### src/rtl/fetch_stage.sv
// Instruction-fetch stage: owns the fetch PC, the req/ack instruction-memory
// handshake and the IF/ID pipeline register feeding decode.
module fetch_stage #(
    parameter logic [31:0] RESET_PC  = 32'h0000_0000,
    parameter logic [31:0] NOP_INSTR = 32'hE1A0_0000
) (
    input  logic        clk,
    input  logic        reset,
    input  logic        stall_f,
    input  logic        flush_d,
    input  logic        branch_taken,
    input  logic [31:0] branch_target,
    output logic        imem_req,
    output logic [31:0] imem_addr,
    input  logic        imem_ack,
    input  logic [31:0] imem_rdata,
    output logic [31:0] instr_d,
    output logic [31:0] pc_d,
    output logic [31:0] r15_d,
    output logic        valid_d
);

    typedef enum logic [1:0] {
        S_FETCH = 2'd0,
        S_HOLD  = 2'd1,
        S_DROP  = 2'd2
    } state_t;

    state_t      state_q, state_d;
    logic [31:0] pc_f_q, pc_f_d;
    logic [31:0] buf_instr_q, buf_instr_d;
    logic [31:0] buf_pc_q, buf_pc_d;
    logic [31:0] pend_target_q, pend_target_d;
    logic        req_out_q, req_out_d;

    logic [31:0] if_instr_q, if_instr_d;
    logic [31:0] if_pc_q, if_pc_d;
    logic [31:0] if_r15_q, if_r15_d;
    logic        if_valid_q, if_valid_d;

    logic [31:0] target;
    logic        ack;
    logic        deliver;
    logic [31:0] deliver_instr;
    logic [31:0] deliver_pc;
    logic        unused_target_bits;

    // Redirect targets are always word aligned.
    assign target             = {branch_target[31:2], 2'b00};
    assign unused_target_bits = ^branch_target[1:0];

    always_comb begin
        state_d       = state_q;
        pc_f_d        = pc_f_q;
        buf_instr_d   = buf_instr_q;
        buf_pc_d      = buf_pc_q;
        pend_target_d = pend_target_q;
        req_out_d     = 1'b0;
        imem_req      = 1'b0;
        imem_addr     = pc_f_q;
        ack           = 1'b0;
        deliver       = 1'b0;
        deliver_instr = imem_rdata;
        deliver_pc    = pc_f_q;

        case (state_q)
            S_FETCH: begin
                // A request already on the bus stays up until acked.
                imem_req = req_out_q | ~stall_f;
                ack      = imem_req & imem_ack;
                if (ack) begin
                    if (branch_taken) begin
                        pc_f_d = target;
                    end else begin
                        pc_f_d = pc_f_q + 32'd4;
                        if (stall_f) begin
                            buf_instr_d = imem_rdata;
                            buf_pc_d    = pc_f_q;
                            state_d     = S_HOLD;
                        end else begin
                            deliver = 1'b1;
                        end
                    end
                end else if (branch_taken) begin
                    if (imem_req) begin
                        pend_target_d = target;
                        state_d       = S_DROP;
                    end else begin
                        pc_f_d = target;
                    end
                end else begin
                    req_out_d = imem_req;
                end
            end
            S_HOLD: begin
                if (branch_taken) begin
                    pc_f_d  = target;
                    state_d = S_FETCH;
                end else if (!stall_f && !flush_d) begin
                    // A flush only clears IF/ID; the buffered word waits.
                    deliver       = 1'b1;
                    deliver_instr = buf_instr_q;
                    deliver_pc    = buf_pc_q;
                    state_d       = S_FETCH;
                end
            end
            S_DROP: begin
                imem_req = 1'b1;
                ack      = imem_ack;
                if (ack) begin
                    pc_f_d  = branch_taken ? target : pend_target_q;
                    state_d = S_FETCH;
                end else if (branch_taken) begin
                    pend_target_d = target;
                end
            end
            default: begin
                state_d = S_FETCH;
            end
        endcase

        if (reset) begin
            imem_req = 1'b0;
        end
    end

    always_comb begin
        if_instr_d = if_instr_q;
        if_pc_d    = if_pc_q;
        if_r15_d   = if_r15_q;
        if_valid_d = if_valid_q;
        if (flush_d || branch_taken) begin
            if_instr_d = NOP_INSTR;
            if_valid_d = 1'b0;
        end else if (stall_f) begin
            if_valid_d = if_valid_q;
        end else if (deliver) begin
            if_instr_d = deliver_instr;
            if_pc_d    = deliver_pc;
            if_r15_d   = deliver_pc + 32'd8;
            if_valid_d = 1'b1;
        end else begin
            if_instr_d = NOP_INSTR;
            if_valid_d = 1'b0;
        end
    end

    always_ff @(posedge clk) begin
        if (reset) begin
            state_q       <= S_FETCH;
            pc_f_q        <= RESET_PC;
            buf_instr_q   <= 32'd0;
            buf_pc_q      <= 32'd0;
            pend_target_q <= 32'd0;
            req_out_q     <= 1'b0;
            if_instr_q    <= NOP_INSTR;
            if_pc_q       <= 32'd0;
            if_r15_q      <= 32'd0;
            if_valid_q    <= 1'b0;
        end else begin
            state_q       <= state_d;
            pc_f_q        <= pc_f_d;
            buf_instr_q   <= buf_instr_d;
            buf_pc_q      <= buf_pc_d;
            pend_target_q <= pend_target_d;
            req_out_q     <= req_out_d;
            if_instr_q    <= if_instr_d;
            if_pc_q       <= if_pc_d;
            if_r15_q      <= if_r15_d;
            if_valid_q    <= if_valid_d;
        end
    end

    assign instr_d = if_instr_q;
    assign pc_d    = if_pc_q;
    assign r15_d   = if_r15_q;
    assign valid_d = if_valid_q;

endmodule

### config.mk
export PLATFORM = ihp-sg13g2
export DESIGN_NAME = fetch_stage
export DESIGN_NICKNAME = d
export VERILOG_FILES = /design/src/rtl/fetch_stage.sv
export SDC_FILE = /design/constraint.sdc
export NUM_CORES = 1
export LEC_CHECK = 0
export ABC_AREA = 1
export BUFFER_PORTS_ARGS = -buffer_cell sg13g2_buf_2
export CAP_MARGIN = 20
export CORE_UTILIZATION = 35
export DETAILED_ROUTE_END_ITERATION = 7
export HOLD_SLACK_MARGIN = 0.02
export PLACE_DENSITY = 0.54
export REMOVE_ABC_BUFFERS = 1
export SETUP_SLACK_MARGIN = 0.2
export SYNTH_ARGS = -nofsm -noshare
export SYNTH_HDL_FRONTEND = slang
export SYNTH_SLANG_ARGS = --single-unit
export TNS_END_PERCENT = 100
### constraint.sdc
create_clock -name clk -period 2.7 [get_ports clk]
set_clock_uncertainty 0.15 [all_clocks]
set_input_delay 0.135 -clock clk [delete_from_list [all_inputs] [get_ports clk]]
set_output_delay 0.135 -clock clk [all_outputs]
set_load 0.05 [all_outputs]
==> flow_summary.json, run 1 <==
{
  "max_stage_delay_ns": 0.19,
  "synth_cell_types": 31,
  "yosys_register_bits": 225,
  "insertion_delay_ns": 0.29,
  "fin_crit_ns": 2.77,
  "grt_use_total_pct": 8.22,
  "wl_metal2_mm": 26.2,
  "initial_core_util_pct": 35.7,
  "cp_max_fo": 6,
  "clock-sinks": 225,
  "final_area_um2": 29100,
  "clock_path_buffers": 3,
  "rsz0062_at_grt": "yes",
  "drt-wirelength-per-cell_um": 23.9,
  "synthTopCellsByArea": "dfrbpq_1 (50%), a21oi_1 (11%), o21ai_1 (11%)",
  "cp.required_ns": 2.72,
  "drv_fanout": 0,
  "power.density_nw_per_um2": 299,
  "synth_comb_area_leader": "compound AO/OA/AOI/OAI gates",
  "cp_slowest_cell": "dfrbpq_1",
  "hold_end": "state_q[0]",
  "critPathCaptureType": "flip-flop",
  "via_per_inst": 5.37,
  "taps": 0,
  "dr.pass1.iters": 5,
  "wirelength_mm": 51.7,
  "finalHoldViolations": 0,
  "postRouteAntennaNets": 0,
  "cts_max_level": 3,
  "r2r-end": "r15_d[10]",
  "cts_tree": "done",
  "syn_to_final_growth_pct": 33.0,
  "start_kind": "flip-flop",
  "layout.nets": 2228,
  "synth_area_um2": 21900,
  "grt_max_degree": 9,
  "hold_depth": 4,
  "post_dp_cell_area_um2": 25700,
  "ir_drop_uv": 4500,
  "synth_compound_area_share_pct": 25.3,
  "numCtsBuffers": 38,
  "grt_pass1_wl_mm": 79.5,
  "gp_congestion": 0.496,
  "core_area_um2": 61300,
  "min-delay-start": "stall_f",
  "fmax_ghz": 0.361,
  "postSynthAreaPerCell_um2": 14.7,
  "synth-simple-area-share_pct": 12.6,
  "overflow": 0,
  "die_width_um": 285,
  "num_rows": 65,
  "vias": 11600,
  "rr_worst_depth": 31,
  "setup_ws_ns": -0.0667,
  "drt_iter0_drc": 574,
  "drive_above_1_share_pct": 14.7,
  "io_pins": 200,
  "seq_area_frac_synth_pct": 50.4,
  "wl_metal3_mm": 24.4,
  "r2r_start": "state_q[0]",
  "violations": "setup timing",
  "crit_type": "flip-flop to flip-flop",
  "tightestPinTransition_ns": 0.416,
  "setup_violations": 4,
  "max_cap_violations": 0,
  "synth_top_cell_by_area": "dfrbpq_1",
  "synthMuxAreaShare_pct": 0,
  "syn_inst": 1485,
  "cp_common_cell": "buf_1",
  "n_antenna_cell": 0,
  "cts-root-buf": "buf_8",
  "worstPathArrival_ns": 2.78,
  "die_h_um": 285,
  "final_max_slew_viol_count": 0,
  "wl_metal4_mm": 1.07,
  "cp-startpoint": "state_q[0]",
  "grt_pass1_vias": 11900,
  "dpl.hpwl_mm": 40.8,
  "antenna_found_initial": 0,
  "drcViolationCount": 0,
  "rrSetupSlack_ns": -0.07,
  "yosysTopAreaCellShare_pct": 50.4,
  "clkTransAtPathRegs_ns": 0.03,
  "timing.hold.worst.class": "primary input to flip-flop",
  "period_share_pct": 102,
  "port_buffers": 197,
  "synth_xor_area_share_pct": 2.19,
  "slew-limit-headroom_pct": 83.4,
  "die_area_um2": 81200,
  "final_util_pct": 47.4,
  "p_leak_nw": 2150,
  "yosys_warnings": 1,
  "status": "complete, but fails checks"
}
timing repair:
action                                  in CTS  in global routing
endpoints found under the hold margin      123                  0
endpoints found under the setup margin      14                 25
pin swaps                                   13                 31
cloned                                       0                  0
gates resized for setup                      5                 33
hold buffers                                62                  0
setup buffers                               37                 26
state kept, by name, indices dropped and copies added (netlist names):
register / cells
buf_instr_q: 32
buf_pc_q: 32
imem_addr: 32
instr_d: 32
pc_d: 32
pend_target_q: 32
r15_d: 29
state_q: 2
req_out_q: 1
valid_d: 1
worst max path at each step:
stage / end / slack [ns]
2_1_floorplan: r15_d[31] / -4.61
3_3_place_gp: r15_d[31] / 0.09
3_5_place_dp: r15_d[31] / 0.008
4_1_cts: r15_d[30] / 0.08
5_1_grt: r15_d[10] / -0.22
6_report: r15_d[10] / -0.07
layout make-up:
cell class                      instances  area [um^2]
Tie cell                              225         1630
Multi-Input combinational cell        956         8860
Clock buffer                           42         1710
Inverter                              183         1010
Fill cell                            3789        32200
Timing Repair Buffer                  529         4860
Sequential cell                       225        11000
Clock inverter                          1         5.44
report_power, final:
| part | internal (mW) | switching (mW) |
|---|---|---|
| clock network | 2.02 | 1.04 |
| logic | 0.296 | 0.592 |
| registers | 4.69 | 0.0679 |
| total | 7.00 | 1.70 |
cell usage after synthesis:
cell	instances
a21oi_2	1
xnor2_1	30
tiehi	1
nor2_2	10
dfrbpq_1	225
buf_1	101
nand4_1	7
buf_4	9
nand3_1	28
nor2b_2	1
inv_2	3
nor2b_1	3
nand2b_2	1
xor2_1	3
nor3_2	8
a21o_1	1
buf_8	8
inv_1	180
o21ai_1	267
a221oi_1	42
buf_2	2
nor4_2	1
nand2_1	172
a22oi_1	4
nand3b_1	1
nor2_1	79
nor3_1	14
a21oi_1	268
nand2_2	10
nand2b_1	4
nor4_1	1
routing by layer:
metal   part of all wire, %  track usage (%)
Metal5                    0                0
Metal4                  2.1                0
Metal3                   47             14.2
Metal2                   51             19.1
worst max-delay path: cells and delay by family, from the launching register on:
kind / cells / cell delay, ns
buffers and inverters: 23 / 1.57
xor gates and xnor gates: 1 / 0.11
AOI/OAI and AO/OA: 2 / 0.15
DFF: 1 / 0.19
and+or+nand+nor: 5 / 0.45
kinds of logic after synthesis:
family / after synthesis
AO/OA/AOI/OAI: 583
AND/OR/NAND/NOR: 340
buffers and inverters: 303
flip-flops: 225
XOR/XNOR: 33
other: 1
placed cells by master, fill, tap and decap left out, types with 9 or more instances in the layout:
cell type,count
o21ai_1,267
a21oi_1,264
buf_1,248
tiehi,225
dfrbpq_1,224
buf_2,213
inv_1,180
nand2_1,161
nor2_1,76
dlygate4sd3_1,62
a221oi_1,42
buf_16,33
xnor2_1,30
nand3_1,28
nand2_2,21
nor3_1,13
nor2_2,13
buf_8,12
nor3_2,9
through the flow:
stage	worst slack, ns	total power, mW	cells	TNS (ns)	hold WS [ns]
after detailed placement	0.00805	5.62	1993	0	0.130
final	-0.0667	8.70	2161	-0.111	0.0553
after floorplan	-4.61	5.32	1589	-367.16	0.0377
after global routing	-0.219	9.01	2161	-1.18	0.0429
after global placement	0.0890	5.61	1993	0	0.127
after CTS	0.0786	8.75	2135	0	0.0290
(Power assumes the default switching activity.)
==> inputs of run 2 (changes only) <==
--- a/config.mk
+++ b/config.mk
@@ -8,12 +8,14 @@
 export ABC_AREA = 1
 export BUFFER_PORTS_ARGS = -buffer_cell sg13g2_buf_2
 export CAP_MARGIN = 20
+export CORE_ASPECT_RATIO = 1.4
 export CORE_UTILIZATION = 35
 export DETAILED_ROUTE_END_ITERATION = 7
 export HOLD_SLACK_MARGIN = 0.02
 export PLACE_DENSITY = 0.54
 export REMOVE_ABC_BUFFERS = 1
 export SETUP_SLACK_MARGIN = 0.2
+export SKIP_LAST_GASP = 1
 export SYNTH_ARGS = -nofsm -noshare
 export SYNTH_HDL_FRONTEND = slang
 export SYNTH_SLANG_ARGS = --single-unit
==> flow_summary.json, run 2 (synthesis gave the netlist of run 1 again) <==
{
  "start_kind": "flip-flop",
  "max_cap_violations": 0,
  "cp_max_fo": 4,
  "tightestPinTransition_ns": 0.522,
  "seq_power_share_pct": 53.1,
  "taps": 0,
  "drcViolationCount": 0,
  "overflow": 0,
  "wirelength_mm": 48.9,
  "timing.hold.worst.class": "primary input to flip-flop",
  "rsz0062_at_grt": "yes",
  "hold_ws_ns": 0.0547,
  "io_pins": 200,
  "drt_iter0_drc": 429,
  "dpl.hpwl_mm": 39.1,
  "post_dp_cell_area_um2": 25600,
  "grt_max_degree": 9,
  "final_common_cell": "a21oi_1",
  "clock-sinks": 225,
  "cp_slowest_cell": "dfrbpq_1",
  "final_area_um2": 29100,
  "combPwrFrac_pct": 9.7,
  "rrSetupSlack_ns": 0.02,
  "setup_violations": 0,
  "die_h_um": 331,
  "clkTransAtPathRegs_ns": 0.02,
  "via_per_inst": 5.28,
  "cp.required_ns": 2.68,
  "gp_congestion": 0.504,
  "grt_pass1_wl_mm": 74.8,
  "core_area_um2": 61300,
  "finalPower_mw": 8.95,
  "numCtsBuffers": 38,
  "power.density_nw_per_um2": 307,
  "cts_tree": "done",
  "critPathTopFamily": "buffers and inverters",
  "n_antenna_cell": 0,
  "power.switching_mw": 1.70,
  "drv_fanout": 0,
  "initial_core_util_pct": 35.7,
  "p_leak_nw": 2160,
  "die_width_um": 246,
  "layout.nets": 2209,
  "ir_drop_uv": 6960,
  "vias": 11300,
  "clkPwrFrac_pct": 37.2,
  "layout_common_cells": "a21oi_1 (268), o21ai_1 (267), tiehi (225)",
  "cp_common_cell": "buf_1",
  "period_share_pct": 99.2,
  "cts-root-buf": "buf_16",
  "crit_type": "flip-flop to flip-flop",
  "dr.pass1.iters": 4,
  "postRouteAntennaNets": 0,
  "status": "finished, final reports clean",
  "finalHoldViolations": 0,
  "slew-limit-headroom_pct": 79.2,
  "fmax_ghz": 0.373,
  "die_area_um2": 81500,
  "port_buffers": 197,
  "clock_path_buffers": 3,
  "grt_use_total_pct": 7.84,
  "final_max_slew_viol_count": 0,
  "critPathCaptureType": "flip-flop",
  "antenna_found_initial": 0,
  "grt_pass1_vias": 11600,
  "insertion_delay_ns": 0.26,
  "fin_crit_ns": 2.68,
  "drive_above_1_share_pct": 14.8,
  "syn_to_final_growth_pct": 33.0,
  "drt-wirelength-per-cell_um": 22.8,
  "switching_share_pct": 19.0,
  "cp.buffers_inverters": 20,
  "max_stage_delay_ns": 0.18,
  "num_rows": 77,
  "cts_max_level": 3,
  "worstPathArrival_ns": 2.66,
  "intPower_mw": 7.25
}
## run 2: layout make-up
type                    count  area [um^2]
tie cells                 225         1630
clock buffers              42         1910
fillers                  3748        32200
inverters                 183         1010
repair buffers            510         4730
clock inverters             1         5.44
multi-input cells         956         8810
flip-flops and latches    225        11000
## run 2: worst paths after layout
path | start | endpoint | depth (start not counted)
max | state_q[0] | r15_d[11] | 28
min | branch_taken | state_q[0] | 4
max reg2reg | state_q[0] | r15_d[11] | 28
min reg2reg | pc_d[27] | pc_d[27] | 2
## run 2: power groups by stage
stage / Combinational [mW] / Sequential (mW) / Clock, mW
after detailed placement: 0.805 / 4.79 / 0
after global routing: 0.970 / 4.77 / 3.51
after floorplan: 0.421 / 4.90 / 0
after global placement: 0.799 / 4.79 / 0
after CTS: 0.866 / 4.75 / 3.39
final: 0.867 / 4.75 / 3.32
## run 2: metal layers
metal / wire (um) / track usage (%) / vias up
Metal2: 26400 / 19.8 / 4923
Metal1: - / - / 6268
Metal3: 21600 / 12.3 / 124
Metal4: 979 / 0.0596 / 0
Metal5: 0 / 0 / -
## run 2: tightest hold or removal path, stage by stage
cell	delay [ns]
buf_2	0.11
nor3_2	0.08
nand2b_1	0.05
a21oi_1	0.06
## run 2: per-stage QoR
stage | utilization, % | TNS, ns | std cells | setup WS [ns]
floorplan | - | -367.16 | 1589 | -4.61
global placement | 41.8 | 0 | 1975 | 0.0824
detailed placement | 41.8 | 0 | 1975 | 0.0147
CTS | 47.1 | 0 | 2116 | 0.188
global route | 47.5 | -0.760 | 2142 | -0.201
finish | 47.5 | 0 | 2142 | 0.0212
## run 2: timing repair
item	in CTS	in global routing
pin swaps	15	26
setup endpoints to repair	13	24
cloned	0	0
endpoints found under the hold margin	126	0
gates resized for setup	4	22
hold buffers	64	0
setup buffers	34	26
==> inputs of run 3 (changes only) <==
--- a/config.mk
+++ b/config.mk
@@ -10,8 +10,10 @@
 export CAP_MARGIN = 20
 export CORE_ASPECT_RATIO = 1.4
 export CORE_UTILIZATION = 35
+export CTS_BUF_LIST = sg13g2_buf_8
 export DETAILED_ROUTE_END_ITERATION = 7
 export HOLD_SLACK_MARGIN = 0.02
+export MAX_ROUTING_LAYER = Metal4
 export PLACE_DENSITY = 0.54
 export REMOVE_ABC_BUFFERS = 1
 export SETUP_SLACK_MARGIN = 0.2
@@ -19,4 +21,3 @@
 export SYNTH_ARGS = -nofsm -noshare
 export SYNTH_HDL_FRONTEND = slang
 export SYNTH_SLANG_ARGS = --single-unit
-export TNS_END_PERCENT = 100
==> flow_summary.json, run 3 (synthesis gave the netlist of run 1 again) <==
{
  "power.switching_mw": 1.52,
  "antenna_found_initial": 0,
  "timing.hold.worst.class": "primary input to flip-flop",
  "cp-startpoint": "state_q[0]",
  "insertion_delay_ns": 0.29,
  "worstPathArrival_ns": 3.02,
  "drt_iter0_drc": 412,
  "period_share_pct": 112,
  "numCtsBuffers": 38,
  "layout_common_cells": "o21ai_1 (267), a21oi_1 (266), buf_1 (246)",
  "clock_path_buffers": 3,
  "metal3_usage_pct": 12.4,
  "status": "complete, but fails checks",
  "clock-sinks": 225,
  "die_h_um": 331,
  "cp_max_fo": 3,
  "final_max_slew_viol_count": 0,
  "taps": 0,
  "final_util_pct": 46.2,
  "cp.depth": 35,
  "critPathTopFamily": "buffers and inverters",
  "vias": 11400,
  "cts_tree": "done",
  "cts_max_level": 3,
  "cts-root-buf": "buf_8",
  "start_kind": "flip-flop",
  "core_area_um2": 61300,
  "dr.pass1.iters": 4,
  "combPwrFrac_pct": 11.4,
  "layout.nets": 2231,
  "die_width_um": 246,
  "wirelength_mm": 49.3,
  "clkTransAtPathRegs_ns": 0.03,
  "drv_fanout": 0,
  "syn_to_final_growth_pct": 29.6,
  "ir_drop_uv": 5010,
  "overflow": 0,
  "num_rows": 77,
  "crit_type": "flip-flop to flip-flop",
  "crit_path_end": "state_q[0]",
  "drive_above_1_share_pct": 14.3,
  "drt-wirelength-per-cell_um": 22.8,
  "postRouteAntennaNets": 0,
  "p_leak_nw": 2180,
  "intPower_mw": 6.10,
  "port_buffers": 197,
  "gp_congestion": 0.623,
  "fillers": 3816,
  "io_pins": 200,
  "max_stage_delay_ns": 0.19,
  "power.density_nw_per_um2": 269,
  "metal4_usage_pct": 0.184,
  "hold_ws_ns": 0.0812,
  "cp.buffers_inverters": 32,
  "metal2_usage_pct": 19.8,
  "rsz0062_at_grt": "yes",
  "r2r_start": "state_q[0]",
  "final_common_cell": "o21ai_1",
  "dpl.hpwl_mm": 39.1,
  "seq_power_share_pct": 62.2,
  "post-place-ws_ns": 0.0147,
  "initial_core_util_pct": 35.7,
  "violations": "setup timing",
  "busiest_layer": "Metal2",
  "fin_cells": 2164,
  "slew-limit-headroom_pct": 79.4,
  "n_antenna_cell": 0,
  "tightestPinTransition_ns": 0.516,
  "setup_violations": 1,
  "grt_use_total_pct": 10.9,
  "via_per_inst": 5.26,
  "fin_setup_tns_ns": -0.313,
  "dp.cells": 1975,
  "max_cap_violations": 0,
  "switching_share_pct": 19.9,
  "rr_worst_depth": 35,
  "rrSetupSlack_ns": -0.31,
  "cp_slowest_cell": "dfrbpq_1",
  "grt_pass1_vias": 11800,
  "cp.required_ns": 2.70,
  "drcViolationCount": 0,
  "fin_crit_ns": 3.01,
  "setup_ws_ns": -0.313,
  "fmax_ghz": 0.332,
  "critPathCaptureType": "flip-flop",
  "r2r-end": "state_q[0]",
  "grt_pass1_wl_mm": 75.2,
  "cp_common_cell": "buf_1",
  "grt_max_degree": 9,
  "clkPwrFrac_pct": 26.4,
  "die_area_um2": 81500,
  "finalHoldViolations": 0
}
## run 3: cell types whose count changed in the layout (fill, tap and decap cells not counted), sizes merged
cell / delta
buf: +21
inv: +1
## run 3: metal layers
layer	wire (um)	vias to the layer above	share of wire [%]
Metal1	-	6306	-
Metal2	26500	4911	54
Metal3	21500	164	44
Metal4	1250	0	2.5
Metal5	0	-	0
## run 3: worst min-delay path by stage
stage | slack, ns | cells after the start | start | to
after floorplan | 0.04 | 1 | reset | pend_target_q[0]
after global placement | 0.13 | 2 | pc_d[24] | pc_d[24]
after detailed placement | 0.13 | 2 | buf_pc_q[8] | buf_pc_q[8]
after CTS | 0.03 | 4 | flush_d | state_q[0]
after global routing | 0.05 | 4 | flush_d | r15_d[7]
final | 0.08 | 4 | flush_d | r15_d[7]
## run 3: power by group through the flow
stage                     clock [mW]  sequential (mW)  combinational [mW]
after floorplan                    0             4.90               0.421
after global placement             0             4.79               0.799
after global routing            2.19             4.75               0.972
final                           2.01             4.74               0.868
after CTS                       2.06             4.74               0.870
after detailed placement           0             4.79               0.805
## run 3: timing repair
action | 4_1_cts | 5_1_grt
gates resized for setup | 10 | 11
setup buffers | 59 | 23
pin swaps | 17 | 25
endpoints found under the hold margin | 128 | 0
hold buffers | 64 | 0
endpoints found under the setup margin | 13 | 24
## run 3: worst min-delay path: cells and delay by family
kind	cells	cell delay, ns
buffers and inverters	2	0.19
AOI/OAI and AO/OA	1	0.08
and+or+nand+nor	1	0.05
## run 3: final cells by class
type	count	area (um^2)	share of cell area, %
inverter	183	1010	3.55
timing repair buffer	532	4880	17.2
tie	225	1630	5.76
sequential	225	11000	38.9
clock buffer	41	967	3.41
clock inverter	2	23.6	0.0832
multi-input combinational	956	8820	31.1
## run 3: stage by stage
stage | cell area [um^2] | total power, mW
floorplan | 22400 | 5.32
detailed placement | 25600 | 5.59
global placement | 25600 | 5.59
finish | 28300 | 7.62
global route | 28300 | 7.92
CTS | 28100 | 7.68
